This run uses the ASAP7 PDK with modified .lib files. The gates' delay, capacitance and power values were changed, so the results differ from those of the original ASAP7. The other PDK files (.lef, .gds, wire RC) are unchanged.

## src/rtl/vga_rect_ctrl.sv

```systemverilog
// vga_rect_ctrl: shadow/active rectangle overlay; shadow set is committed to
// the active set at a vblank rising edge so a visible frame never tears.
module vga_rect_ctrl #(
  parameter int NRECT = 4,
  parameter int CW = 4,
  localparam int IW = NRECT > 1 ? $clog2(NRECT) : 1
) (
  input  logic          CLK,
  input  logic          RST_N,
  input  logic [9:0]    x,
  input  logic [9:0]    y,
  input  logic          de,
  input  logic          vblank,
  input  logic          wr_valid,
  output logic          wr_ready,
  input  logic [IW-1:0] wr_idx,
  input  logic [2:0]    wr_field,
  input  logic [3*CW-1:0] wr_data,
  input  logic          commit_req,
  output logic          commit_done,
  output logic          busy,
  output logic [CW-1:0] RED,
  output logic [CW-1:0] GREEN,
  output logic [CW-1:0] BLUE
);
  typedef enum logic [1:0] {IDLE, PENDING, COPY} state_t;
  typedef struct packed {
    logic en;
    logic [3*CW-1:0] col;
    logic [9:0] y1, y0, x1, x0;
  } desc_t;

  state_t state_q, state_d;
  desc_t shadow_q [NRECT];
  desc_t shadow_d [NRECT];
  desc_t active_q [NRECT];
  desc_t active_d [NRECT];
  logic [IW-1:0] cnt_q, cnt_d;
  logic vb_q, done_q, done_d;
  logic [3*CW-1:0] rgb_q, rgb_d, win;

  assign wr_ready = state_q == IDLE;
  assign busy = state_q != IDLE;
  assign commit_done = done_q;
  assign {RED, GREEN, BLUE} = rgb_q;

  always_comb begin
    shadow_d = shadow_q;
    active_d = active_q;
    state_d = state_q;
    cnt_d = cnt_q;
    done_d = 1'b0;
    win = '0;
    if (wr_valid && wr_ready && 32'(wr_idx) < NRECT)
      case (wr_field)
        3'd0: shadow_d[wr_idx].x0 = wr_data[9:0];
        3'd1: shadow_d[wr_idx].x1 = wr_data[9:0];
        3'd2: shadow_d[wr_idx].y0 = wr_data[9:0];
        3'd3: shadow_d[wr_idx].y1 = wr_data[9:0];
        3'd4: shadow_d[wr_idx].col = wr_data;
        3'd5: shadow_d[wr_idx].en = wr_data[0];
        default: ;
      endcase
    case (state_q)
      IDLE: state_d = commit_req ? PENDING : IDLE;
      PENDING: begin
        state_d = vblank && !vb_q ? COPY : PENDING;
        cnt_d = '0;
      end
      COPY: begin
        active_d[cnt_q] = shadow_q[cnt_q];
        cnt_d = cnt_q + 1'b1;
        done_d = cnt_q == IW'(NRECT - 1);
        state_d = done_d ? IDLE : COPY;
      end
      default: state_d = IDLE;
    endcase
    // descending scan so the lowest-index hit is the last one written
    for (int i = NRECT - 1; i >= 0; i--)
      if (active_q[i].en && x >= active_q[i].x0 && x < active_q[i].x1 &&
          y >= active_q[i].y0 && y < active_q[i].y1)
        win = active_q[i].col;
    rgb_d = de ? win : '0;
  end

  always_ff @(posedge CLK) begin
    if (!RST_N) begin
      state_q <= IDLE;
      shadow_q <= '{default: '0};
      active_q <= '{default: '0};
      cnt_q <= '0;
      vb_q <= 1'b0;
      done_q <= 1'b0;
      rgb_q <= '0;
    end else begin
      state_q <= state_d;
      shadow_q <= shadow_d;
      active_q <= active_d;
      cnt_q <= cnt_d;
      vb_q <= vblank;
      done_q <= done_d;
      rgb_q <= rgb_d;
    end
  end
endmodule
```

## config.mk

```make
export PLATFORM = asap7
export DESIGN_NAME = vga_rect_ctrl
export DESIGN_NICKNAME = d
export VERILOG_FILES = /design/src/rtl/vga_rect_ctrl.sv
export SDC_FILE = /design/constraint.sdc
export NUM_CORES = 1
export LEC_CHECK = 0
export BC_NLDM_LIB_FILES = /design/modified/asap7sc7p5t_AO_RVT_FF_nldm_211120.lib /design/modified/asap7sc7p5t_INVBUF_RVT_FF_nldm_220122.lib /design/modified/asap7sc7p5t_OA_RVT_FF_nldm_211120.lib /design/modified/asap7sc7p5t_SIMPLE_RVT_FF_nldm_211120.lib /design/modified/asap7sc7p5t_SEQ_RVT_FF_nldm_220123.lib
export BUFFER_PORTS_ARGS = -buffer_cell BUFx2_ASAP7_75t_R
export CORE_MARGIN = 1.5
export CORE_UTILIZATION = 47
export CORNER = BC
export CTS_BUF_LIST = BUFx8_ASAP7_75t_R BUFx16f_ASAP7_75t_R
export CTS_CLUSTER_DIAMETER = 5
export DETAILED_ROUTE_END_ITERATION = 7
export PLACE_DENSITY_LB_ADDON = 0.08
export SLEW_MARGIN = 10
export SYNTH_ARGS = -nofsm -noshare
export SYNTH_HDL_FRONTEND = slang
export SYNTH_SLANG_ARGS = --single-unit
```

## constraint.sdc

```tcl
# times in ps, capacitances in fF
create_clock -name CLK -period 550 [get_ports CLK]
set_input_delay 110 -clock CLK [delete_from_list [all_inputs] [get_ports CLK]]
set_output_delay 110 -clock CLK [all_outputs]
set_load 1 [all_outputs]
```

## asap7_excerpts/config.mk

```make
# From asap7/config.mk (excerpt)
# The design's config.mk overrides what is set with ?=.
export DONT_USE_CELLS          = *x1p*_ASAP7* *xp*_ASAP7*
export DONT_USE_CELLS          += SDF* ICG*
export IO_PLACER_H             ?= M4
export IO_PLACER_V             ?= M5
export MIN_ROUTING_LAYER       ?= M2
export MIN_CLK_ROUTING_LAYER   ?= M4
export MAX_ROUTING_LAYER       ?= M7
```

## asap7_excerpts/tech.lef

```lef
# From asap7/lef/asap7_tech_1x_201209.lef (excerpt)
LAYER M1
  TYPE ROUTING ;
  DIRECTION VERTICAL ;
  PITCH 0.036 ;
  WIDTH 0.018 ;
END M1
LAYER M2
  TYPE ROUTING ;
  DIRECTION HORIZONTAL ;
  WIDTH 0.018 ;
  PITCH 0.045 0.036 ;
END M2
LAYER M3
  TYPE ROUTING ;
  DIRECTION VERTICAL ;
  PITCH 0.036 ;
  WIDTH 0.018 ;
END M3
LAYER M4
  TYPE ROUTING ;
  DIRECTION HORIZONTAL ;
  PITCH 0.048 ;
  WIDTH 0.024 ;
END M4
LAYER M5
  TYPE ROUTING ;
  DIRECTION VERTICAL ;
  PITCH 0.048 ;
  WIDTH 0.024 ;
END M5
LAYER M6
  TYPE ROUTING ;
  DIRECTION HORIZONTAL ;
  PITCH 0.064 ;
  WIDTH 0.032 ;
END M6
LAYER M7
  TYPE ROUTING ;
  DIRECTION VERTICAL ;
  PITCH 0.064 ;
  WIDTH 0.032 ;
  TYPE ROUTING ;
  DIRECTION VERTICAL ;
END M7
# From asap7/lef/asap7sc7p5t_28_R_1x_220121a.lef (excerpt)
SITE asap7sc7p5t
  CLASS CORE ;
  SIZE 0.054 BY 0.270 ;
END asap7sc7p5t
```

## asap7_excerpts/setRC.tcl

```tcl
# From asap7/setRC.tcl (excerpt)
# kohm/um and fF/um, for estimates until the routed wires are extracted.
set_layer_rc -layer M2 -resistance 4.62311E-02 -capacitance 1.84542E-01
set_layer_rc -layer M3 -resistance 3.63251E-02 -capacitance 1.53955E-01
set_layer_rc -layer M4 -resistance 2.03083E-02 -capacitance 1.89434E-01
set_layer_rc -layer M5 -resistance 1.93005E-02 -capacitance 1.71593E-01
set_layer_rc -layer M6 -resistance 1.18619E-02 -capacitance 1.76146E-01
set_layer_rc -layer M7 -resistance 1.25311E-02 -capacitance 1.47030E-01
set_wire_rc -signal -resistance 3.23151E-02 -capacitance 1.73323E-01
set_wire_rc -clock -resistance 5.13971E-02 -capacitance 1.44549E-01
```

## asap7_excerpts/modified/cells.lib

```liberty
/* modified .lib (not the original values) */
/* Excerpt of the modified library that the flow read. It holds, for a selection of cell families,
   the type with the most instances after synthesis (run 1). It also covers part of the worst setup
   path after synthesis (run 1). Some of that path's arcs have their delay table, with only the
   index points near the path's slews and loads. Where several tables fit an arc's edges, the
   slowest sets its delay; tables that set no delay on this path are left out. Further tables are
   examples, with their first few index points only. Units and nominal conditions, the same in each
   file, are given once. Other cells, attributes and tables are omitted. */
/* /design/modified/asap7sc7p5t_AO_RVT_FF_nldm_211120.lib (modified) */
library (asap7sc7p5t_AO_RVT_FF_nldm_211120) {
  delay_model : table_lookup;
  capacitive_load_unit (1,ff);
  leakage_power_unit : "1pW";
  time_unit : "1ps";
  voltage_unit : "1V";
  nom_voltage : 0.77;
  lu_table_template (delay_template_7x7_x1) {
    variable_1 : input_net_transition;
    variable_2 : total_output_net_capacitance;
  }
  cell (AO21x1_ASAP7_75t_R) {
    area : 0.08748;
    leakage_power () {
      value : 177.153;
    }
    pin (Y) {
      direction : output;
      function : "(A1 * A2) + (B)";
    }
    pin (A1) {
      direction : input;
      capacitance : 0.508407;
      rise_capacitance : 0.508407;
      fall_capacitance : 0.50151;
    }
    pin (A2) {
      direction : input;
      capacitance : 0.520022;
      rise_capacitance : 0.520022;
      fall_capacitance : 0.519881;
    }
    pin (B) {
      direction : input;
      capacitance : 0.52026;
      rise_capacitance : 0.513991;
      fall_capacitance : 0.52026;
    }
  }
  cell (AO221x1_ASAP7_75t_R) {
    area : 0.1458;
    pin (Y) {
      direction : output;
      function : "(A1 * A2) + (B1 * B2) + (C)";
      timing () {
        related_pin : "A1";
        timing_sense : positive_unate;
        timing_type : combinational;
        when : "(A2 * B1 * !B2 * !C)";
        cell_fall (delay_template_7x7_x1) {
          index_1 ("10, 20");
          index_2 ("0.72, 1.44");
          values ( \
            "18.4222, 20.6122", \
            "19.8665, 22.0494" \
          );
        }
      }
    }
    pin (A1) {
      direction : input;
      capacitance : 0.430006;
      rise_capacitance : 0.423842;
      fall_capacitance : 0.430006;
    }
    pin (A2) {
      direction : input;
      capacitance : 0.401974;
      rise_capacitance : 0.399642;
      fall_capacitance : 0.401974;
    }
    pin (B1) {
      direction : input;
      capacitance : 0.467757;
      rise_capacitance : 0.467745;
      fall_capacitance : 0.467757;
    }
    pin (B2) {
      direction : input;
      capacitance : 0.440821;
      rise_capacitance : 0.440821;
      fall_capacitance : 0.436659;
    }
    pin (C) {
      direction : input;
      capacitance : 0.438218;
      rise_capacitance : 0.431884;
      fall_capacitance : 0.438218;
    }
  }
}
/* /design/modified/asap7sc7p5t_INVBUF_RVT_FF_nldm_220122.lib (modified) */
library (asap7sc7p5t_INVBUF_RVT_FF_nldm_211120) {
  lu_table_template (delay_template_7x7_x1) {
    variable_1 : input_net_transition;
    variable_2 : total_output_net_capacitance;
  }
  power_lut_template (power_template_7x7_x1) {
    variable_1 : input_transition_time;
    variable_2 : total_output_net_capacitance;
  }
  cell (BUFx2_ASAP7_75t_R) {
    area : 0.0729;
    leakage_power () {
      value : 93.9369;
    }
    pin (Y) {
      direction : output;
      function : "A";
      timing () {
        related_pin : "A";
        timing_sense : positive_unate;
        timing_type : combinational;
        cell_fall (delay_template_7x7_x1) {
          index_1 ("5, 10, 20, 40");
          index_2 ("1.44, 2.88, 5.76, 11.52");
          values ( \
            "12.8593, 14.9813, 18.6442, 25.3085", \
            "14.4317, 16.5553, 20.19, 26.8524", \
            "17.4323, 19.5642, 23.2016, 29.8234", \
            "21.9966, 24.2528, 28.0141, 34.7229" \
          );
        }
      }
      internal_power () {
        related_pin : "A";
        rise_power (power_template_7x7_x1) {
          index_1 ("5, 10");
          index_2 ("1.44, 2.88, 5.76");
          values ( \
            "0.259103, 0.270927, 0.283477", \
            "0.251347, 0.261643, 0.273591" \
          );
        }
      }
    }
    pin (A) {
      direction : input;
      capacitance : 0.467404;
      rise_capacitance : 0.467404;
      fall_capacitance : 0.467132;
    }
  }
  cell (INVx1_ASAP7_75t_R) {
    area : 0.04374;
    leakage_power () {
      value : 37.5086;
    }
    pin (Y) {
      direction : output;
      function : "!A";
      timing () {
        related_pin : "A";
        timing_sense : negative_unate;
        timing_type : combinational;
        cell_rise (delay_template_7x7_x1) {
          index_1 ("5, 10, 20");
          index_2 ("0.72, 1.44, 2.88");
          values ( \
            "5.50842, 7.60293, 11.7043", \
            "7.07598, 9.38648, 13.4694", \
            "9.29438, 12.3634, 17.1995" \
          );
        }
      }
    }
    pin (A) {
      direction : input;
      capacitance : 0.738413;
      rise_capacitance : 0.738372;
      fall_capacitance : 0.738413;
    }
  }
}
/* /design/modified/asap7sc7p5t_OA_RVT_FF_nldm_211120.lib (modified) */
library (asap7sc7p5t_OA_RVT_FF_nldm_211120) {
  lu_table_template (delay_template_7x7_x1) {
    variable_1 : input_net_transition;
    variable_2 : total_output_net_capacitance;
  }
  power_lut_template (power_template_7x7_x1) {
    variable_1 : input_transition_time;
    variable_2 : total_output_net_capacitance;
  }
  cell (OA211x2_ASAP7_75t_R) {
    area : 0.11664;
    leakage_power () {
      value : 206.556;
    }
    pin (Y) {
      direction : output;
      function : "(A1 * B * C) + (A2 * B * C)";
      timing () {
        related_pin : "C";
        timing_sense : positive_unate;
        timing_type : combinational;
        when : "(A1 * A2 * B)";
        cell_fall (delay_template_7x7_x1) {
          index_1 ("5, 10, 20");
          index_2 ("1.44, 2.88, 5.76");
          values ( \
            "26.058, 28.8462, 33.276", \
            "27.5238, 30.3248, 34.7669", \
            "30.6732, 33.4789, 37.9066" \
          );
        }
      }
      internal_power () {
        related_pin : "C";
        when : "(!A1 * A2 * B)";
        rise_power (power_template_7x7_x1) {
          index_1 ("5, 10");
          index_2 ("1.44, 2.88");
          values ( \
            "0.44988, 0.461641", \
            "0.445708, 0.457071" \
          );
        }
      }
    }
    pin (A1) {
      direction : input;
      capacitance : 0.411286;
      rise_capacitance : 0.407846;
      fall_capacitance : 0.411286;
    }
    pin (A2) {
      direction : input;
      capacitance : 0.433518;
      rise_capacitance : 0.433251;
      fall_capacitance : 0.433518;
    }
    pin (B) {
      direction : input;
      capacitance : 0.332133;
      rise_capacitance : 0.332133;
      fall_capacitance : 0.327021;
    }
    pin (C) {
      direction : input;
      capacitance : 0.339918;
      rise_capacitance : 0.339918;
      fall_capacitance : 0.333748;
    }
  }
}
/* /design/modified/asap7sc7p5t_SIMPLE_RVT_FF_nldm_211120.lib (modified) */
library (asap7sc7p5t_SIMPLE_RVT_FF_nldm_250407) {
  lu_table_template (delay_template_7x7) {
    variable_1 : input_net_transition;
    variable_2 : total_output_net_capacitance;
  }
  cell (AND2x2_ASAP7_75t_R) {
    area : 0.08748;
    cell_leakage_power : 204.712;
    leakage_power () {
      value : 204.712;
    }
    pin (Y) {
      direction : output;
      function : "(A * B)";
    }
    pin (A) {
      direction : input;
      capacitance : 0.548561;
      rise_capacitance : 0.548561;
      fall_capacitance : 0.537609;
    }
    pin (B) {
      direction : input;
      capacitance : 0.559701;
      rise_capacitance : 0.558855;
      fall_capacitance : 0.559701;
    }
  }
  cell (AND5x2_ASAP7_75t_R) {
    area : 0.2916;
    pin (Y) {
      direction : output;
      function : "(A * B * C * D * E)";
      timing () {
        related_pin : "C";
        timing_sense : positive_unate;
        timing_type : combinational;
        cell_rise (delay_template_7x7) {
          index_1 ("5, 10, 20, 40");
          index_2 ("5.76, 11.52, 23.04");
          values ( \
            "52.4105, 66.2402, 90.8256", \
            "53.9109, 67.6947, 92.2812", \
            "56.4744, 70.2653, 94.8573", \
            "60.7755, 74.7086, 99.3536" \
          );
        }
      }
    }
    pin (A) {
      direction : input;
      capacitance : 1.05403;
      rise_capacitance : 1.05078;
      fall_capacitance : 1.05403;
    }
    pin (B) {
      direction : input;
      capacitance : 1.00744;
      rise_capacitance : 1.00744;
      fall_capacitance : 0.977362;
    }
    pin (C) {
      direction : input;
      capacitance : 1.03828;
      rise_capacitance : 1.03828;
      fall_capacitance : 1.00794;
    }
    pin (D) {
      direction : input;
      capacitance : 1.00598;
      rise_capacitance : 1.00598;
      fall_capacitance : 0.972183;
    }
    pin (E) {
      direction : input;
      capacitance : 0.994609;
      rise_capacitance : 0.994609;
      fall_capacitance : 0.960777;
    }
  }
  cell (MAJx2_ASAP7_75t_R) {
    area : 0.13122;
    cell_leakage_power : 189.308;
    leakage_power () {
      value : 189.308;
    }
    pin (Y) {
      direction : output;
      function : "(A * B) + (A * C) + (B * C)";
      timing () {
        related_pin : "A";
        timing_sense : positive_unate;
        timing_type : combinational;
        cell_rise (delay_template_7x7) {
          index_1 ("5, 10");
          index_2 ("1.44, 2.88, 5.76");
          values ( \
            "15.4061, 17.7897, 21.8672", \
            "16.7451, 19.125, 23.1926" \
          );
        }
      }
    }
    pin (A) {
      direction : input;
      capacitance : 0.501668;
      rise_capacitance : 0.501668;
      fall_capacitance : 0.501435;
    }
    pin (B) {
      direction : input;
      capacitance : 0.950532;
      rise_capacitance : 0.942134;
      fall_capacitance : 0.950532;
    }
    pin (C) {
      direction : input;
      capacitance : 0.818566;
      rise_capacitance : 0.816628;
      fall_capacitance : 0.818566;
    }
  }
  cell (NAND2x1_ASAP7_75t_R) {
    area : 0.08748;
    cell_leakage_power : 122.678;
    leakage_power () {
      value : 122.678;
    }
    pin (Y) {
      direction : output;
      function : "(!A) + (!B)";
      timing () {
        related_pin : "B";
        timing_sense : negative_unate;
        timing_type : combinational;
        cell_fall (delay_template_7x7) {
          index_1 ("20, 40");
          index_2 ("0.72, 1.44");
          values ( \
            "10.6876, 14.1413", \
            "12.7997, 17.4346" \
          );
        }
      }
    }
    pin (A) {
      direction : input;
      capacitance : 0.830815;
      rise_capacitance : 0.830815;
      fall_capacitance : 0.804889;
    }
    pin (B) {
      direction : input;
      capacitance : 0.832023;
      rise_capacitance : 0.830784;
      fall_capacitance : 0.832023;
    }
  }
  cell (NOR2x1_ASAP7_75t_R) {
    area : 0.08748;
    cell_leakage_power : 64.2221;
    leakage_power () {
      value : 64.2221;
    }
    pin (Y) {
      direction : output;
      function : "(!A * !B)";
      timing () {
        related_pin : "A";
        timing_sense : negative_unate;
        timing_type : combinational;
        cell_rise (delay_template_7x7) {
          index_1 ("5, 10, 20");
          index_2 ("0.72, 1.44");
          values ( \
            "5.90341, 7.54702", \
            "6.96379, 8.65986", \
            "8.3299, 10.3521" \
          );
        }
      }
    }
    pin (A) {
      direction : input;
      capacitance : 0.91513;
      rise_capacitance : 0.88431;
      fall_capacitance : 0.91513;
    }
    pin (B) {
      direction : input;
      capacitance : 0.92752;
      rise_capacitance : 0.92752;
      fall_capacitance : 0.925873;
    }
  }
  cell (OR2x2_ASAP7_75t_R) {
    area : 0.08748;
    pin (Y) {
      direction : output;
      function : "(A) + (B)";
      timing () {
        related_pin : "B";
        timing_sense : positive_unate;
        timing_type : combinational;
        cell_fall (delay_template_7x7) {
          index_1 ("5, 10, 20");
          index_2 ("1.44, 2.88");
          values ( \
            "22.3905, 25.7678", \
            "24.4477, 27.8309", \
            "28.628, 31.9923" \
          );
        }
      }
    }
    pin (A) {
      direction : input;
      capacitance : 0.597084;
      rise_capacitance : 0.583971;
      fall_capacitance : 0.597084;
    }
    pin (B) {
      direction : input;
      capacitance : 0.594924;
      rise_capacitance : 0.594924;
      fall_capacitance : 0.59433;
    }
  }
  cell (OR4x1_ASAP7_75t_R) {
    area : 0.10206;
    cell_leakage_power : 104.484;
    leakage_power () {
      value : 104.484;
    }
    pin (Y) {
      direction : output;
      function : "(A) + (B) + (C) + (D)";
    }
    pin (A) {
      direction : input;
      capacitance : 0.683207;
      rise_capacitance : 0.683207;
      fall_capacitance : 0.681595;
    }
    pin (B) {
      direction : input;
      capacitance : 0.638191;
      rise_capacitance : 0.62623;
      fall_capacitance : 0.638191;
    }
    pin (C) {
      direction : input;
      capacitance : 0.636827;
      rise_capacitance : 0.623653;
      fall_capacitance : 0.636827;
    }
    pin (D) {
      direction : input;
      capacitance : 0.655661;
      rise_capacitance : 0.641337;
      fall_capacitance : 0.655661;
    }
  }
  cell (XOR2x2_ASAP7_75t_R) {
    area : 0.16038;
    cell_leakage_power : 310.708;
    leakage_power () {
      value : 310.708;
    }
    pin (Y) {
      direction : output;
      function : "(A * !B) + (!A * B)";
      timing () {
        related_pin : "A";
        timing_sense : non_unate;
        timing_type : combinational;
        cell_rise (delay_template_7x7) {
          index_1 ("5, 10, 20");
          index_2 ("1.44, 2.88, 5.76");
          values ( \
            "36.1452, 40.1905, 47.0767", \
            "38.4412, 42.4929, 49.3778", \
            "42.4342, 46.4894, 53.3786" \
          );
        }
      }
    }
    pin (A) {
      direction : input;
      capacitance : 0.975909;
      rise_capacitance : 0.900345;
      fall_capacitance : 0.975909;
    }
    pin (B) {
      direction : input;
      capacitance : 1.06011;
      rise_capacitance : 1.06011;
      fall_capacitance : 1.0537;
    }
  }
}
/* /design/modified/asap7sc7p5t_SEQ_RVT_FF_nldm_220123.lib (modified) */
library (asap7sc7p5t_SEQ_RVT_FF_nldm_220123) {
  lu_table_template (delay_template_7x7) {
    variable_1 : input_net_transition;
    variable_2 : total_output_net_capacitance;
  }
  power_lut_template (passive_power_template_7x1) {
    variable_1 : input_transition_time;
  }
  cell (DFFHQNx1_ASAP7_75t_R) {
    area : 0.2916;
    leakage_power () {
      value : 256.187;
    }
    pin (QN) {
      direction : output;
      function : "IQN";
      timing () {
        related_pin : "CLK";
        timing_sense : non_unate;
        timing_type : rising_edge;
        cell_rise (delay_template_7x7) {
          index_1 ("5, 10, 20");
          index_2 ("0.72, 1.44");
          values ( \
            "28.6917, 31.5233", \
            "30.0286, 32.8264", \
            "32.2079, 35.0412" \
          );
        }
      }
    }
    pin (CLK) {
      direction : input;
      capacitance : 0.558551;
      rise_capacitance : 0.55367;
      fall_capacitance : 0.558551;
      internal_power () {
        when : "(!D * !QN)";
        fall_power (passive_power_template_7x1) {
          index_1 ("5, 10");
          values ( \
            "1.31389, 1.30328" \
          );
        }
      }
    }
    pin (D) {
      direction : input;
      capacitance : 0.664844;
      rise_capacitance : 0.664844;
      fall_capacitance : 0.662604;
    }
    ff (IQN,IQNN) {
      clocked_on : "CLK";
      next_state : "!D";
    }
  }
}
```

The following results are with the modified .lib, not the original.
# Yosys cells after proc, flatten, opt, wreduce, memory -nomap -nowiden
# Cells that the tools add are included.
# totals
reg_bits,442
input_bits,43
out_inout_bits,15
wordCells,147
# op_classes
n_addsub,1
order_cmp,20
n_eq_ne,8
mux,34
bitwise,2
n_reduce_logical,29
# ops
operator,n
$bwmux W212,7
$pmux W212 S6,1
$demux W53 S2,7
$mux W53,4
$bmux W53 S2,1
$ge A10 B10 Y1,8
$lt A10 B10 Y1,8
$mux W52,1
$mux W12,4
$mux W40,1
$mux W30,1
$logic_and A1 B1 Y1,20
$mux W20,1
$mux W10,1
$eq A3 B2 Y1 const B,2
$eq A3 B3 Y1 const B,2
$ge A3 B3 Y1 const B,2
$lt A3 B1 Y1 const B,2
$not A2 Y3,2
$pmux W2 S3,1
$reduce_and A2 Y1,3
$reduce_bool A6 Y1,1
$eq A2 B2 Y1 const B,2
$mux W2,2
9 further kinds,10

# Logic depth before layout (Yosys ltp)
# Gate-level depths: netlist (run 1).
# logic_depth
ltp_word,9
mapped_depth,12
ltp_nobuf,9

# Least setup slack after synthesis (run 1)
# No wires, ideal clock.
# synth_path
path_type,input to register
startpoint,in y[7]
endpoint,reg rgb_q[6]
setup_ps,13.1
arrival_time_ps,327.8
t_required_ps,536.9
path_slack_ps,209.1
cell_stages,11
n_path_buf,2
path_cell_list,BUFx3 OR2x2 OA211x2 OA211x2 OA21x2 AOI21x1 AND5x2 NAND2x1 BUFx2 AO221x1 AOI21x1
# synth_between
elab_chain_len,7
elab_cells_between_ends,20
classes_between,order compare: 8; mux: 4; reduce/logical: 8
# synth_rtl
item,line,text
start: declaration,11,"input logic [9:0] y,"
$ge A10 B10 Y1,81,y >= active_q[i].y0 && y < active_q[i].y1)
$logic_and A1 B1 Y1,80,if (active_q[i].en && x >= active_q[i].x0 && x < active_q[i].x1 &&
$logic_and A1 B1 Y1,81,
$mux W12 (3 in series),80,
$mux W12 (*),80,
end signal: assignment,102,rgb_q <= rgb_d;
end: declaration,40,"logic [3*CW-1:0] rgb_q, rgb_d, win;"
# Mark *: on every way between the ends. The rest lies on a longest branch, timed or not.
# A chain may end at the register's enable or synchronous reset.

# Worst setup path after layout (run 1)
# layout_path
startpoint,in y[7]
endpoint,reg rgb_q[1]
# Same word-level chain as after synthesis.

# Use of the excerpt's cells after synthesis (run 1)
# synth_cell_usage
cell,n,area_um2
BUFx2,563,41.043
DFFHQNx1,442,128.887
INVx1,383,16.752
OA211x2,375,43.740
NAND2x1,195,17.059
AO21x1,128,11.197
AND2x2,110,9.623
OR4x1,101,10.308
NOR2x1,81,7.086
OR2x2,37,3.237
AO221x1,30,4.374
XOR2x2,23,3.689
MAJx2,19,2.493
AND5x2,1,0.292
other types (35),320,38.506
total,2808,338.285

# Slew, load and delay along the worst setup path after synthesis (run 1)
# No wires, ideal clock.
# synth_path_start
path_type,input to register
input_arrival_ps,110.0
# synth_path_arcs
cell,arc,edge_in_out,in_slew_ps,load_fF,cell_delay_ps,out_arrival_ps
BUFx3,A -> Y,fall -> fall,0.0,4.79,13.4,123.4
OR2x2,B -> Y,fall -> fall,10.7,0.79,23.2,146.7
OA211x2,B -> Y,fall -> fall,9.0,0.95,24.8,171.5
OA211x2,C -> Y,fall -> fall,9.6,0.48,25.5,197.0
OA21x2,B -> Y,fall -> fall,8.5,1.02,12.5,209.5
AOI21x1,B -> Y,fall -> rise,6.8,1.04,7.7,217.2
AND5x2,C -> Y,rise -> rise,10.2,3.39,48.3,265.5
NAND2x1,B -> Y,rise -> fall,27.1,1.23,14.2,279.7
BUFx2,A -> Y,fall -> fall,18.5,4.30,20.9,300.6
AO221x1,A1 -> Y,fall -> fall,13.4,1.02,19.8,320.4
AOI21x1,B -> Y,fall -> rise,8.8,0.66,7.4,327.8
# synth_capture
arrival_time_ps,327.8
t_required_ps,536.9
path_slack_ps,209.1

The following results are with the modified .lib, not the original.
==> results.txt, run 1 <==
The number of cells upsized or downsized after cts came out at 0. The synthesized netlist net count came out at 2851. The internal power contribution is between 3 and 4 mW. After synthesis, the mean cell area works out to 0.120 µm². The start point of the worst hold path is shadow_q[211]. The final max-slew violation count came out at 0. The violation count after the first detailed-route iteration is 664. The number of CTS-inserted buffers is approximately 70.

The post-placement setup slack came out at ~120 ps. The number of cells on the worst hold path is 2. The CTS H-tree depth came out at 3. The worst-case vdd ir drop came out at ~6.4 mV.

The total leakage power came out at 388 nW. TritonCTS built the clock tree. The tree built by TritonCTS fans out to 442 sinks.

The routed wire length came out at between 7000 and 8000 µm. The endpoint of the worst hold-timing path is active_q[211]. The number of placed instances, taps included came out at roughly 2500. Final hold analysis gives a worst-case slack of 43.0 ps. The count of hold-fix buffers inserted at cts came out at 0.

Yosys attributes the largest share of cell area to DFFHQNx1 (38%), OA211x2 (13%), BUFx2 (12%), NAND2x1 (5.0%), INVx1 (5.0%). The clock slew at the register clock pins of the worst setup and hold paths is 8 ps. The starting density of the core came out at 0.477. The number of distinct standard cells referenced by the synthesized netlist is 49. The final critical-path setup slack came out at between 150 and 200 ps. The slew of the pin with the lowest slew margin is roughly 220 ps. At the end of routability-driven placement, the weighted congestion stood at 0.564. The endpoint identified for the worst register-to-register timing path is active_q[25].

The maximum clock frequency is ~2700 MHz. The power share of the sequential group came out at 0.490. The aggregate global-route resource usage came out at 0.103.

The number of inserted filler cells in the final layout came out at 3614. The post-route clock period utilization came out at 0.676. The register-to-register setup slack came out at 186 ps. In this run the standard cell core region covers 709 µm². The non-filler instance count after layout came out at roughly 2700.

Ranked by instance count, the synthesized netlist is headed by BUFx2 (563), DFFHQNx1 (442), INVx1 (383). The number of nets in the finished design is 2414. Clock tree synthesis selected as its root buffer the cell BUFx8. The die is around 30 µm wide.

In this run the tightest slew margin relative to its limit is 0.306. The cell with the biggest individual delay on the critical path is AND5x2. DFFHQNx1 takes more of the synthesized area than any other cell. STA classifies the critical path startpoint as an input port. The run finished with clean final reports. The most common cell in the synthesized netlist is BUFx2. The gate count of the mapped netlist is 2808. For this run, the number of Yosys warnings is 1. The number of global-route vias before repair came to 19600. The post-synthesis cell area came out at 338 µm². The share of synthesized area in the top cell type comes to 0.381. For this run, asynchronously set or reset flops after synthesis account for 0. For this design the total switching power over the nets is 0.820 mW. The count of endpoints failing hold in the final timing report came out at 0.

The number of placement rows came out at 98. The first-pass GRT wire length came out at about 12000 µm. The detailed-routing iteration count for the pre-antenna-repair pass came out at 5. Post-CTS timing repair inserted 0 buffers for setup. The areal power density over the cells is 13600 nW/µm². The worst setup path is of the input port to flop kind. The fraction of power spent switching nets came out at 0.179. The number of placed I/O pins is 58. The average vias per placed instance is 8.33.

The critical path goes through BUFx2, OR2x2, OA211x2, AND3x1, AO221x1, AOI21x1, AND5x2, NAND2x1, OA211x2, OA21x2. The share of final-layout standard cells stronger than drive strength 1 is 0.361. The number of setup violations in the final report is 0.

The final setup TNS came out at 0 ps. The combinational share of power came out at 0.041. In this run the worst path has a maximum fanout of 19. Counting stages on the worst path, the most repeated cell is OA211x2. The data required time of the worst path is between 600 and 700 ps.

The floorplan step defined a die boundary enclosing 890 µm². The maximum buffer depth of the clock tree came out at 3. The clock latency at the later pin of the worst-skew pair is 68 ps. The arrival time of data at the critical path endpoint came out at 431 ps. The dominant synthesized flop cell is DFFHQNx1. The clock period minus worst slack is 372 ps. Of the total power, the clock network draws 0.469.

The die outline height is 29.8 µm. The post-route DRC violation count came out at 0. The tightest min-delay check is of the flop to flop type.

The number of routed nets with antenna violations came out at 0. Setup repair after global routing left no endpoint under its margin. The worst setup path is captured at a flop. Of the synthesized area, sequential elements account for 0.381. The depth of the worst register-to-register path is 6.

For the final database, setup skew stands at 6.85 ps. The final HPWL from detailed placement came out at 4670 µm. The total of flip-flops plus latches after synthesis is roughly 440. The startpoint of the most critical register-to-register path is cnt_q[0]. The largest net degree at the start of global routing came out at between 100 and 150.

The total number of vias came out at 22300. The longest individual stage delay on the worst path is 65 ps. The layout overhead on the synthesized area is -0.328%. Dividing the detail-routed wire length by the instance count gives approximately 3.0 µm.

The number of I/O port buffers came out at 57. The antenna diode instance count came out at 0. The leftover overflow at the end of global routing is 0. The tool flagged a number of max-cap violations equal to 0.
-- power groups by stage --
stage	clock network [mW]	logic (mW)	registers, mW
6_report	2.15	0.188	2.25
2_1_floorplan	0	0.181	2.30
5_1_grt	2.21	0.196	2.24
3_5_place_dp	0	0.188	2.30
4_1_cts	2.16	0.188	2.25
3_3_place_gp	0	0.187	2.30
-- cells by family (layout without fill, tap and decap cells) --
group                      Yosys count  after routing  synth area share
xor gates and xnor gates            25             25            0.0119
buffers and inverters              975            594             0.180
and+or+nand+nor                    638            638             0.174
AOI/OAI and AO/OA                  709            709             0.246
adders and majority gates           19             19           0.00737
DFF                                442            442             0.381
-- worst max-delay path by stage --
stage               cells past startpoint  slack (ps)  endpoint  start
floorplan                              11         209  rgb_q[6]   y[7]
global placement                       10         121  rgb_q[1]   y[5]
detailed placement                     10         121  rgb_q[1]   y[6]
CTS                                    10         191  rgb_q[1]   y[6]
global route                           10         177  rgb_q[1]   y[6]
finish                                 10         178  rgb_q[1]   y[7]
-- critical path: cells and delay by family --
family	cells	cell delay [ps]
buf+inv	1	24
compound gates	5	117
simple gates	4	168
-- through the flow --
| step | power, mW | util | cell area (µm²) |
|---|---|---|---|
| floorplan | 2.48 | - | 338 |
| global placement | 2.49 | 0.435 | 308 |
| detailed placement | 2.49 | 0.435 | 308 |
| CTS | 4.59 | 0.476 | 337 |
| global route | 4.65 | 0.476 | 337 |
| finish | 4.58 | 0.476 | 337 |
-- registers in the layout, summed over array words and instances, names as in the netlist --
signal / count
active_q: 212
shadow_q: 212
rgb_q: 12
cnt_q: 2
state_q: 2
commit_done: 1
vb_q: 1
-- cells in the final DEF (no fill, tap or decap), drive strengths merged, types with 30 or more instances in the layout --
cell type and n:
OA21 42, AND2 111, NAND2 196, OR2 37, AO221 30, OR4 101
INV 432, OR3 35, NOR2 81, DFFHQN 442, BUF 154, OA211 375
AO21 128, AND4 46
-- per-layer routing --
| layer | global-route usage | vias to the layer above | wire, µm |
|---|---|---|---|
| M7 | 0 | - | 0 |
| M1 | - | 8303 | - |
| M4 | 0.0198 | 178 | 579 |
| M3 | 0.208 | 1140 | 3830 |
| M5 | 0.0225 | 2 | 203 |
| M2 | 0.252 | 12600 | 3310 |
| M6 | 0 | 0 | 0 |
-- final cells by class --
type                       count  area (µm²)  share of cell area
clock buffer                  74        22.4              0.0665
clock inverter                55        6.58              0.0195
inverter                     385        16.9              0.0501
multi-input combinational   1391         149               0.441
sequential                   442         129               0.382
tap                          246        7.17              0.0213
timing repair buffer          80        6.55              0.0194
Note: power is estimated with default switching activity, not from simulation.
==> run 2, diff against run 1 <==
- ABC_AREA: default -> 1
- clock period: 550 -> 340 ps (I/O delays scaled with it)
The following results are with the modified .lib, not the original.
==> run 2 against run 1 <==
Against the previous run:
- power grew 67%
- largest cell class unchanged
- wire length grew 17%
- utilization is 2.6 points higher
- via count is 16% higher
- register-to-register slack got worse by 140 ps
- die area up 7.3%
- non-clock buffer count up 40
- synthesized cell count is 11% higher
- critical path depth down 4
- combinational power grew to 2.6 times the previous value
- hold slack got worse by 23 ps
==> results.txt, run 2 <==
The number of CTS-inserted buffers came to 76 (was 71). The overall die width came out at 30.9 µm (was 29.8 µm). The aggregate global-route resource usage is 0.114 (was 0.103). The register-to-register setup slack is 43 ps (was 186 ps). The antenna diode instance count came out at 0 (unchanged).

The share of synthesized cell area in full adder, half adder and majority cells is 0.0108 (was 0.00737). The arrival time of data at the critical path endpoint is 355 ps (was 431 ps). The number of cells on the worst hold path is 2 (unchanged). The share of synthesized flip-flops with an asynchronous set or reset was 0 (unchanged). The violation count after the first detailed-route iteration is 527 (was 664).

The leading cell type in the layout, fill and taps excluded was INVx1 (was DFFHQNx1). The smallest clock period supported by the final layout is computed as 297 ps. The number of global-route vias before repair came out at 23400 (was 19600). The post-route DRC violation count came out at 0 (unchanged). The number of max-cap violations is 0 (unchanged).

The final setup TNS was 0 ps (unchanged). The number of inserted filler cells in the final layout came out at 4137 (was 3614). The dominant cell by count in the synthesized netlist was INVx1 (was BUFx2). The number of routed nets with antenna violations is 0 (unchanged).

The clock sink count came out at 442 (unchanged). The share of final-layout standard cells stronger than drive strength 1 came to 0.301 (was 0.361). The average cell area after synthesis is 0.117 µm² (was 0.120 µm²). The total leakage power came to 455 nW (was 388 nW). The start-to-end type of the worst setup path is flop to flop (was input port to flop). The setup fix buffers added after clock tree synthesis is 0 (unchanged). The TritonCTS clock tree is built (unchanged). The first-pass GRT wire length came to 13700 µm (was 11600 µm). The worst slew slack as a fraction of its limit came to 0.358 (was 0.306).

The combinational family with the most area after synthesis is compound AO/OA/AOI/OAI gates (unchanged). The maximum clock frequency is between 3000 and 4000 MHz. The number of placed I/O pins came out at 58 (unchanged). Biggest regs: active_q x212, shadow_q x212, rgb_q x12 (unchanged). The clock tree skew after final layout came out at 6.34 ps (was 6.85 ps).

The clock slew at the register clock pins of the worst setup and hold paths is 8 ps (about the same). Highest-count cells in the layout ignoring fill and taps: INVx1 (515), DFFHQNx1 (441), OA21x2 (387), AO21x1 (329), NOR2x1 (317) (was DFFHQNx1 (440), INVx1 (385), OA211x2 (375), NAND2x1 (194), AO21x1 (128)). The endpoint of the worst hold-timing path is shadow_q[104] (was active_q[211]). The slew of the pin with the lowest slew margin is 206 ps (was 222 ps). The final HPWL from detailed placement is 6290 µm (was 4670 µm). The share of synthesized area occupied by flip-flops and latches came out at 0.352 (was 0.381).

The count of endpoints failing hold in the final timing report came out at 0 (unchanged). The post-synthesis cell type with the largest combined area is DFFHQNx1 (unchanged). The number of cells upsized or downsized after cts is 0 (unchanged). The detailed-routing iteration count for the pre-antenna-repair pass is 5 (unchanged). The final non-filler cell area is 385 µm² (was 337 µm²). The warning count from the yosys run came out at 1 (unchanged).

The final routed wire length divided by cell count is 2.81 µm (was 2.96 µm). The leftover overflow at the end of global routing was 0 (unchanged). The maximum buffer depth of the clock tree came to 3 (unchanged). The routed wire length came out at 9270 µm (was 7920 µm). The worst-case vdd ir drop came out at 6.13 mV (was 6.43 mV). The area fraction in and, or, nand and nor cells after synthesis came out at 0.137 (was 0.174). The total number of vias is 25900 (was 22300). The average vias per placed instance is 7.86 (was 8.33). The endpoint of the worst register-to-register path is active_q[94] (was active_q[25]).

The number of nets in the finished design came to 3025 (was 2414). The element type at the critical path start is a flop (was input port). RSZ-0062 raised after global routing: no (unchanged). The start point of the worst hold path was wr_data[11] (was shadow_q[211]).

The post-synthesis cell area came out at 366 µm² (was 338 µm²). The class of the tightest hold or removal check is input port to flop (was flop to flop). The CTS H-tree depth came to 3 (unchanged). The post-route clock period utilization came out at 0.874. The final critical-path setup slack came to 42.7 ps (was 178 ps). The number of setup violations in the final report is 0 (unchanged). The buffer type at the clock tree root is BUFx8 (unchanged). The dominant synthesized flop cell is DFFHQNx1 (unchanged). The top fanout value on the critical path came to 27 (was 19). The portion of synthesized cell area occupied by the leading cell type is 0.352 (was 0.381). The core footprint is 767 µm² (was 709 µm²). The total power of the final layout came out at 7.65 mW (was 4.58 mW).

Ranking of synthesized cells by area: DFFHQNx1 (35%), OA21x2 (11%), AO21x1 (7.9%), NOR2x1 (7.6%), INVx1 (6.1%) (was DFFHQNx1 (38%), OA211x2 (13%), BUFx2 (12%), NAND2x1 (5.0%), INVx1 (5.0%)). The total of flip-flops plus latches after synthesis is 442 (unchanged). The layout overhead on the synthesized area is 5.22% (was -0.328%). The number of distinct standard cells referenced by the synthesized netlist came out at 39 (was 49). The startpoint of the most critical register-to-register path is cnt_q[1] (was cnt_q[0]). The final max-slew violation count came out at 0 (unchanged).

The number of I/O port buffers was 57 (unchanged). The post-placement setup slack came to 37.7 ps (was 121 ps). The clock latency at the later pin of the worst-skew pair came out at 68 ps (about the same). The standard cell area after detailed placement came to 356 µm² (was 308 µm²). The final estimated routing congestion in global placement is 0.572 (was 0.564). The critical path capture point type was a flop (unchanged).

The largest net degree at the start of global routing is 97 (was 125). The die area is 954 µm² (was 890 µm²). The depth of the worst register-to-register path came out at 6 (unchanged). The synthesized netlist net count is 3170 (was 2851).

Commonest cells in the synthesized netlist: INVx1 (509), DFFHQNx1 (442), OA21x2 (387) (was BUFx2 (563), DFFHQNx1 (442), INVx1 (383)). Run status: finished, final reports clean (unchanged). The complex-gate fraction of the synthesized area came out at 0.356 (was 0.246). The count of hold-fix buffers inserted at cts came to 0 (unchanged).

The number of placement rows is 102 (was 98). The synthesized-area fraction occupied by xor and xnor cells was 0.00658 (was 0.0119). The data required time of the worst path was 398 ps (was 609 ps). The die outline height is 30.9 µm (was 29.8 µm).

The gate count of the mapped netlist is 3127 (was 2808). The areal power density over the cells is 19900 nW/µm² (was 13600 nW/µm²). The starting density of the core came out at 0.476 (was 0.477).
[run 2: worst max path at each step]
stage                           start            end  slack (ps)
after global routing         cnt_q[1]   active_q[94]          35
after global placement    wr_field[2]  shadow_q[209]          39
after CTS                    cnt_q[1]   active_q[94]          51
after detailed placement  wr_field[2]  shadow_q[209]          38
final                        cnt_q[1]   active_q[94]          43
after floorplan                  x[1]       rgb_q[1]         101
[run 2: kinds of logic after synthesis]
logic type               count (synthesis)
buffers and inverters                  865
AO/OA/AOI/OAI                         1223
flip-flops                             442
AND/OR/NAND/NOR                        552
XOR/XNOR                                15
adder cells (fa/ha/maj)                 30
[run 2: final cells by class]
type                       count  area (µm²)  area share
clock buffer                  79        24.0      0.0625
clock inverter                57        4.36      0.0113
inverter                     522        23.2      0.0603
multi-input combinational   1820         187       0.485
sequential                   442         129       0.335
tap                          256        7.46      0.0194
timing repair buffer         120        10.3      0.0267
[run 2: metrics by stage]
step / std cells / hold WS, ps / utilization
after floorplan: 3127 / 28.3 / -
after global placement: 3160 / 29.2 / 0.464
after detailed placement: 3160 / 29.3 / 0.464
after CTS: 3296 / 13.2 / 0.501
after global routing: 3296 / 15.4 / 0.501
final: 3296 / 19.8 / 0.501
[run 2: worst max-delay path, cell delays in order, from the launching register on]
cell and delay (ps):
DFFHQNx1 58, INVx1 52, AND3x4 56, INVx2 37, BUFx3 33, NAND2x1 11
OA211x2 27
[run 2: metal layers]
| metal | vias up | GRT usage | routed length [µm] |
|---|---|---|---|
| M1 | 9895 | - | - |
| M2 | 14500 | 0.273 | 3800 |
| M3 | 1317 | 0.235 | 4520 |
| M4 | 171 | 0.0259 | 764 |
| M5 | 0 | 0.0208 | 186 |
| M6 | 0 | 0 | 0 |
| M7 | - | 0 | 0 |
[run 2: report_power, final]
group	internal [mW]	total [mW]	leakage (nW)	switching (mW)
logic	0.231	0.497	301	0.265
registers	3.64	3.65	124	0.0161
clock network	2.42	3.50	29.1	1.09
==> run 3, diff against run 2 <==
- CORE_MARGIN: 1.5 -> 1
- CTS_BUF_LIST: BUFx8_ASAP7_75t_R BUFx16f_ASAP7_75t_R -> BUFx4_ASAP7_75t_R BUFx8_ASAP7_75t_R
The following results are with the modified .lib, not the original.
==> run 3 against run 2 <==
Against the previous run:
- register-to-register slack improved by 29 ps
- count of clock-buffer cells in the layout rose by 16
- via count barely moved
- combinational power barely moved
- critical path depth rose by 1
- maximum frequency rose by 11%
- wire length fell by 0.95%
- clock power fell by 32%
- sequential share of layout area rose by 0.85 points
- global-route usage rose by 0.72 points
- sequential power barely moved
- critical endpoint is now active_q[102]
- highest routed layer unchanged
==> results.txt, run 3 (synthesis results as in run 2) <==
Run status: finished, final reports clean (unchanged). The routed length on M3 is 4500 µm (was 4520 µm). The leading cell type in the layout, fill and taps excluded is INVx1 (unchanged). The endpoint of the worst hold-timing path is shadow_q[50] (was shadow_q[104]). The number of placement rows is 103 (was 102). The clock period minus worst slack is 269 ps (was 297 ps). The areal power density over the cells is 17400 nW/µm² (was 19900 nW/µm²). The worst slew slack as a fraction of its limit was 0.296 (was 0.358). The final setup TNS is 0 ps (unchanged). The number of I/O port buffers came out at 57 (unchanged). The final estimated routing congestion in global placement came out at 0.573 (was 0.572).

The number of inserted filler cells in the final layout is 4203 (was 4137). The clock latency at the later pin of the worst-skew pair is 65 ps (was 68 ps). Biggest regs: active_q x212, shadow_q x212, rgb_q x12 (unchanged).

The endpoint of the worst register-to-register path was active_q[102] (was active_q[94]). Cell chain of the critical path: INVx2, NOR2x1, AND3x4, INVx2, BUFx6f, NAND2x1, OA211x2 (was INVx1, AND3x4, INVx2, BUFx3, NAND2x1, OA211x2). The number of max-cap violations came out at 0 (unchanged). The antenna diode instance count is 0 (unchanged). The post-route clock period utilization came out at 0.790 (was 0.874). The count of hold-fix buffers inserted at cts came to 0 (unchanged).

The violation count after the first detailed-route iteration came out at 470 (was 527). The number of CTS-inserted buffers is 81 (was 76). The overall die width was 29.9 µm (was 30.9 µm). The largest net degree at the start of global routing is 100 (was 97). The start point of the worst hold path was wr_data[10] (was wr_data[11]).

The setup fix buffers added after clock tree synthesis is 0 (unchanged). The number of buffers and inverters on the critical path came to 3 (unchanged). The maximum buffer depth of the clock tree came out at 3 (unchanged). The cell with the biggest individual delay on the critical path is AND3x4 (was DFFHQNx1). The first-pass GRT wire length is 13500 µm (was 13700 µm). The total power of the final layout is 6.51 mW (was 7.65 mW). The number of nets in the finished design was 3023 (was 3025).

The final max-slew violation count came out at 0 (unchanged). The largest delay contributor family on the critical path is simple AND/OR/NAND/NOR gates (was buffers and inverters). In this design, the critical path's most frequently occurring cell is INVx2. The final HPWL from detailed placement is 6150 µm (was 6290 µm). The clock slew at the register clock pins of the worst setup and hold paths came out at 10 ps (was 8 ps).

The die outline height came to 29.9 µm (was 30.9 µm). The clock tree skew after final layout came out at 5.38 ps (was 6.34 ps). The depth of the worst register-to-register path came out at 7 (was 6).

The number of routed nets with antenna violations is 0 (unchanged). The clock sink count is 442 (unchanged). The leftover overflow at the end of global routing came out at 0 (unchanged).

The die area is 894 µm² (was 954 µm²). The number of placed I/O pins is 58 (unchanged). The wire length the detailed router placed on M2 came out at 3800 µm (about the same). The post-placement setup slack is 27.0 ps (was 37.7 ps). The startpoint of the most critical register-to-register path is state_q[0] (was cnt_q[1]). The share of final-layout standard cells stronger than drive strength 1 came out at 0.304 (was 0.301). The slew of the pin with the lowest slew margin is 225 ps (was 206 ps). The layout overhead on the synthesized area came out at 2.62% (was 5.22%).

Highest-count cells in the layout ignoring fill and taps: INVx1 (506), DFFHQNx1 (441), OA21x2 (387), AO21x1 (329), NOR2x1 (317) (was INVx1 (515), DFFHQNx1 (441), OA21x2 (387), AO21x1 (329), NOR2x1 (317)). The count of endpoints failing hold in the final timing report was 0 (unchanged). The starting density of the core came out at 0.472 (was 0.476). The class of the tightest hold or removal check is input port to flop (unchanged). RSZ-0062 raised after global routing: no (unchanged).

The aggregate global-route resource usage is 0.121 (was 0.114). The average vias per placed instance came out at 7.86 (about the same). The core footprint is 775 µm² (was 767 µm²). The worst-case vdd ir drop is 5.17 mV (was 6.13 mV). The final critical-path setup slack came to 71.2 ps (was 42.7 ps). The data required time of the worst path came out at 394 ps (was 398 ps).

The CTS H-tree depth came out at 3 (unchanged). The total leakage power is 442 nW (was 455 nW). The final routed wire length divided by cell count is 2.78 µm (was 2.81 µm). The number of global-route vias before repair came out at 23200 (was 23400). The post-route DRC violation count is 0 (unchanged). The path length in cells of the critical path is 7 (was 6). The number of setup violations in the final report came to 0 (unchanged).

The longest individual stage delay on the worst path is 54 ps (was 58 ps). The arrival time of data at the critical path endpoint came out at 323 ps (was 355 ps). The number of cells upsized or downsized after cts came out at 0 (unchanged). The critical path capture point type is a flop (unchanged).

The element type at the critical path start was a flop (unchanged). The buffer type at the clock tree root is BUFx8 (unchanged). The number of cells on the worst hold path came out at 2 (unchanged). The maximum clock frequency is 3720 MHz (was 3360 MHz). The routed wire length is 9180 µm (was 9270 µm).

The register-to-register setup slack came to 71 ps (was 43 ps). The top fanout value on the critical path is 55 (was 27). The start-to-end type of the worst setup path is flop to flop (unchanged). The routed length on M4 came out at 692 µm (was 764 µm).

The total number of vias is 25900 (about the same). The detailed-routing iteration count for the pre-antenna-repair pass came out at 4 (was 5). The TritonCTS clock tree is built (unchanged).
[run 3: through the flow]
stage / instance area (µm²) / hold slack [ps] / utilization / instances
finish: 375 / 21.6 / 0.484 / 3299
global route: 375 / 16.2 / 0.484 / 3299
CTS: 375 / 16.2 / 0.484 / 3299
detailed placement: 356 / 29.3 / 0.460 / 3155
global placement: 356 / 29.1 / 0.460 / 3155
floorplan: 366 / 28.3 / - / 3127
[run 3: worst max path at each step]
stage / startpoint / to / slack (ps)
after floorplan: x[1] / rgb_q[1] / 101
after global placement: wr_field[1] / shadow_q[87] / 26
after detailed placement: wr_field[1] / shadow_q[209] / 27
after CTS: state_q[1] / shadow_q[209] / 79
after global routing: cnt_q[0] / active_q[94] / 68
final: state_q[0] / active_q[102] / 71
[run 3: final cells by class]
type | instances | area [µm²] | share of cell area
Clock inverter | 49 | 3.40 | 0.00905
Tap cell | 258 | 7.52 | 0.0200
Inverter | 522 | 23.2 | 0.0619
Timing Repair Buffer | 113 | 9.96 | 0.0265
Multi-Input combinational cell | 1820 | 187 | 0.497
Sequential cell | 442 | 129 | 0.344
Clock buffer | 95 | 15.7 | 0.0420
[run 3: report_power, final]
group | switching, mW | internal, mW
logic | 0.266 | 0.233
registers | 0.0147 | 3.62
clock network | 0.908 | 1.47
total | 1.19 | 5.32
[run 3: per-layer routing]
metal  global-route usage  share of wire
M7                      0              0
M6                      0              0
M5                 0.0213          0.020
M4                 0.0219          0.075
M3                  0.250           0.49
M2                  0.296           0.41
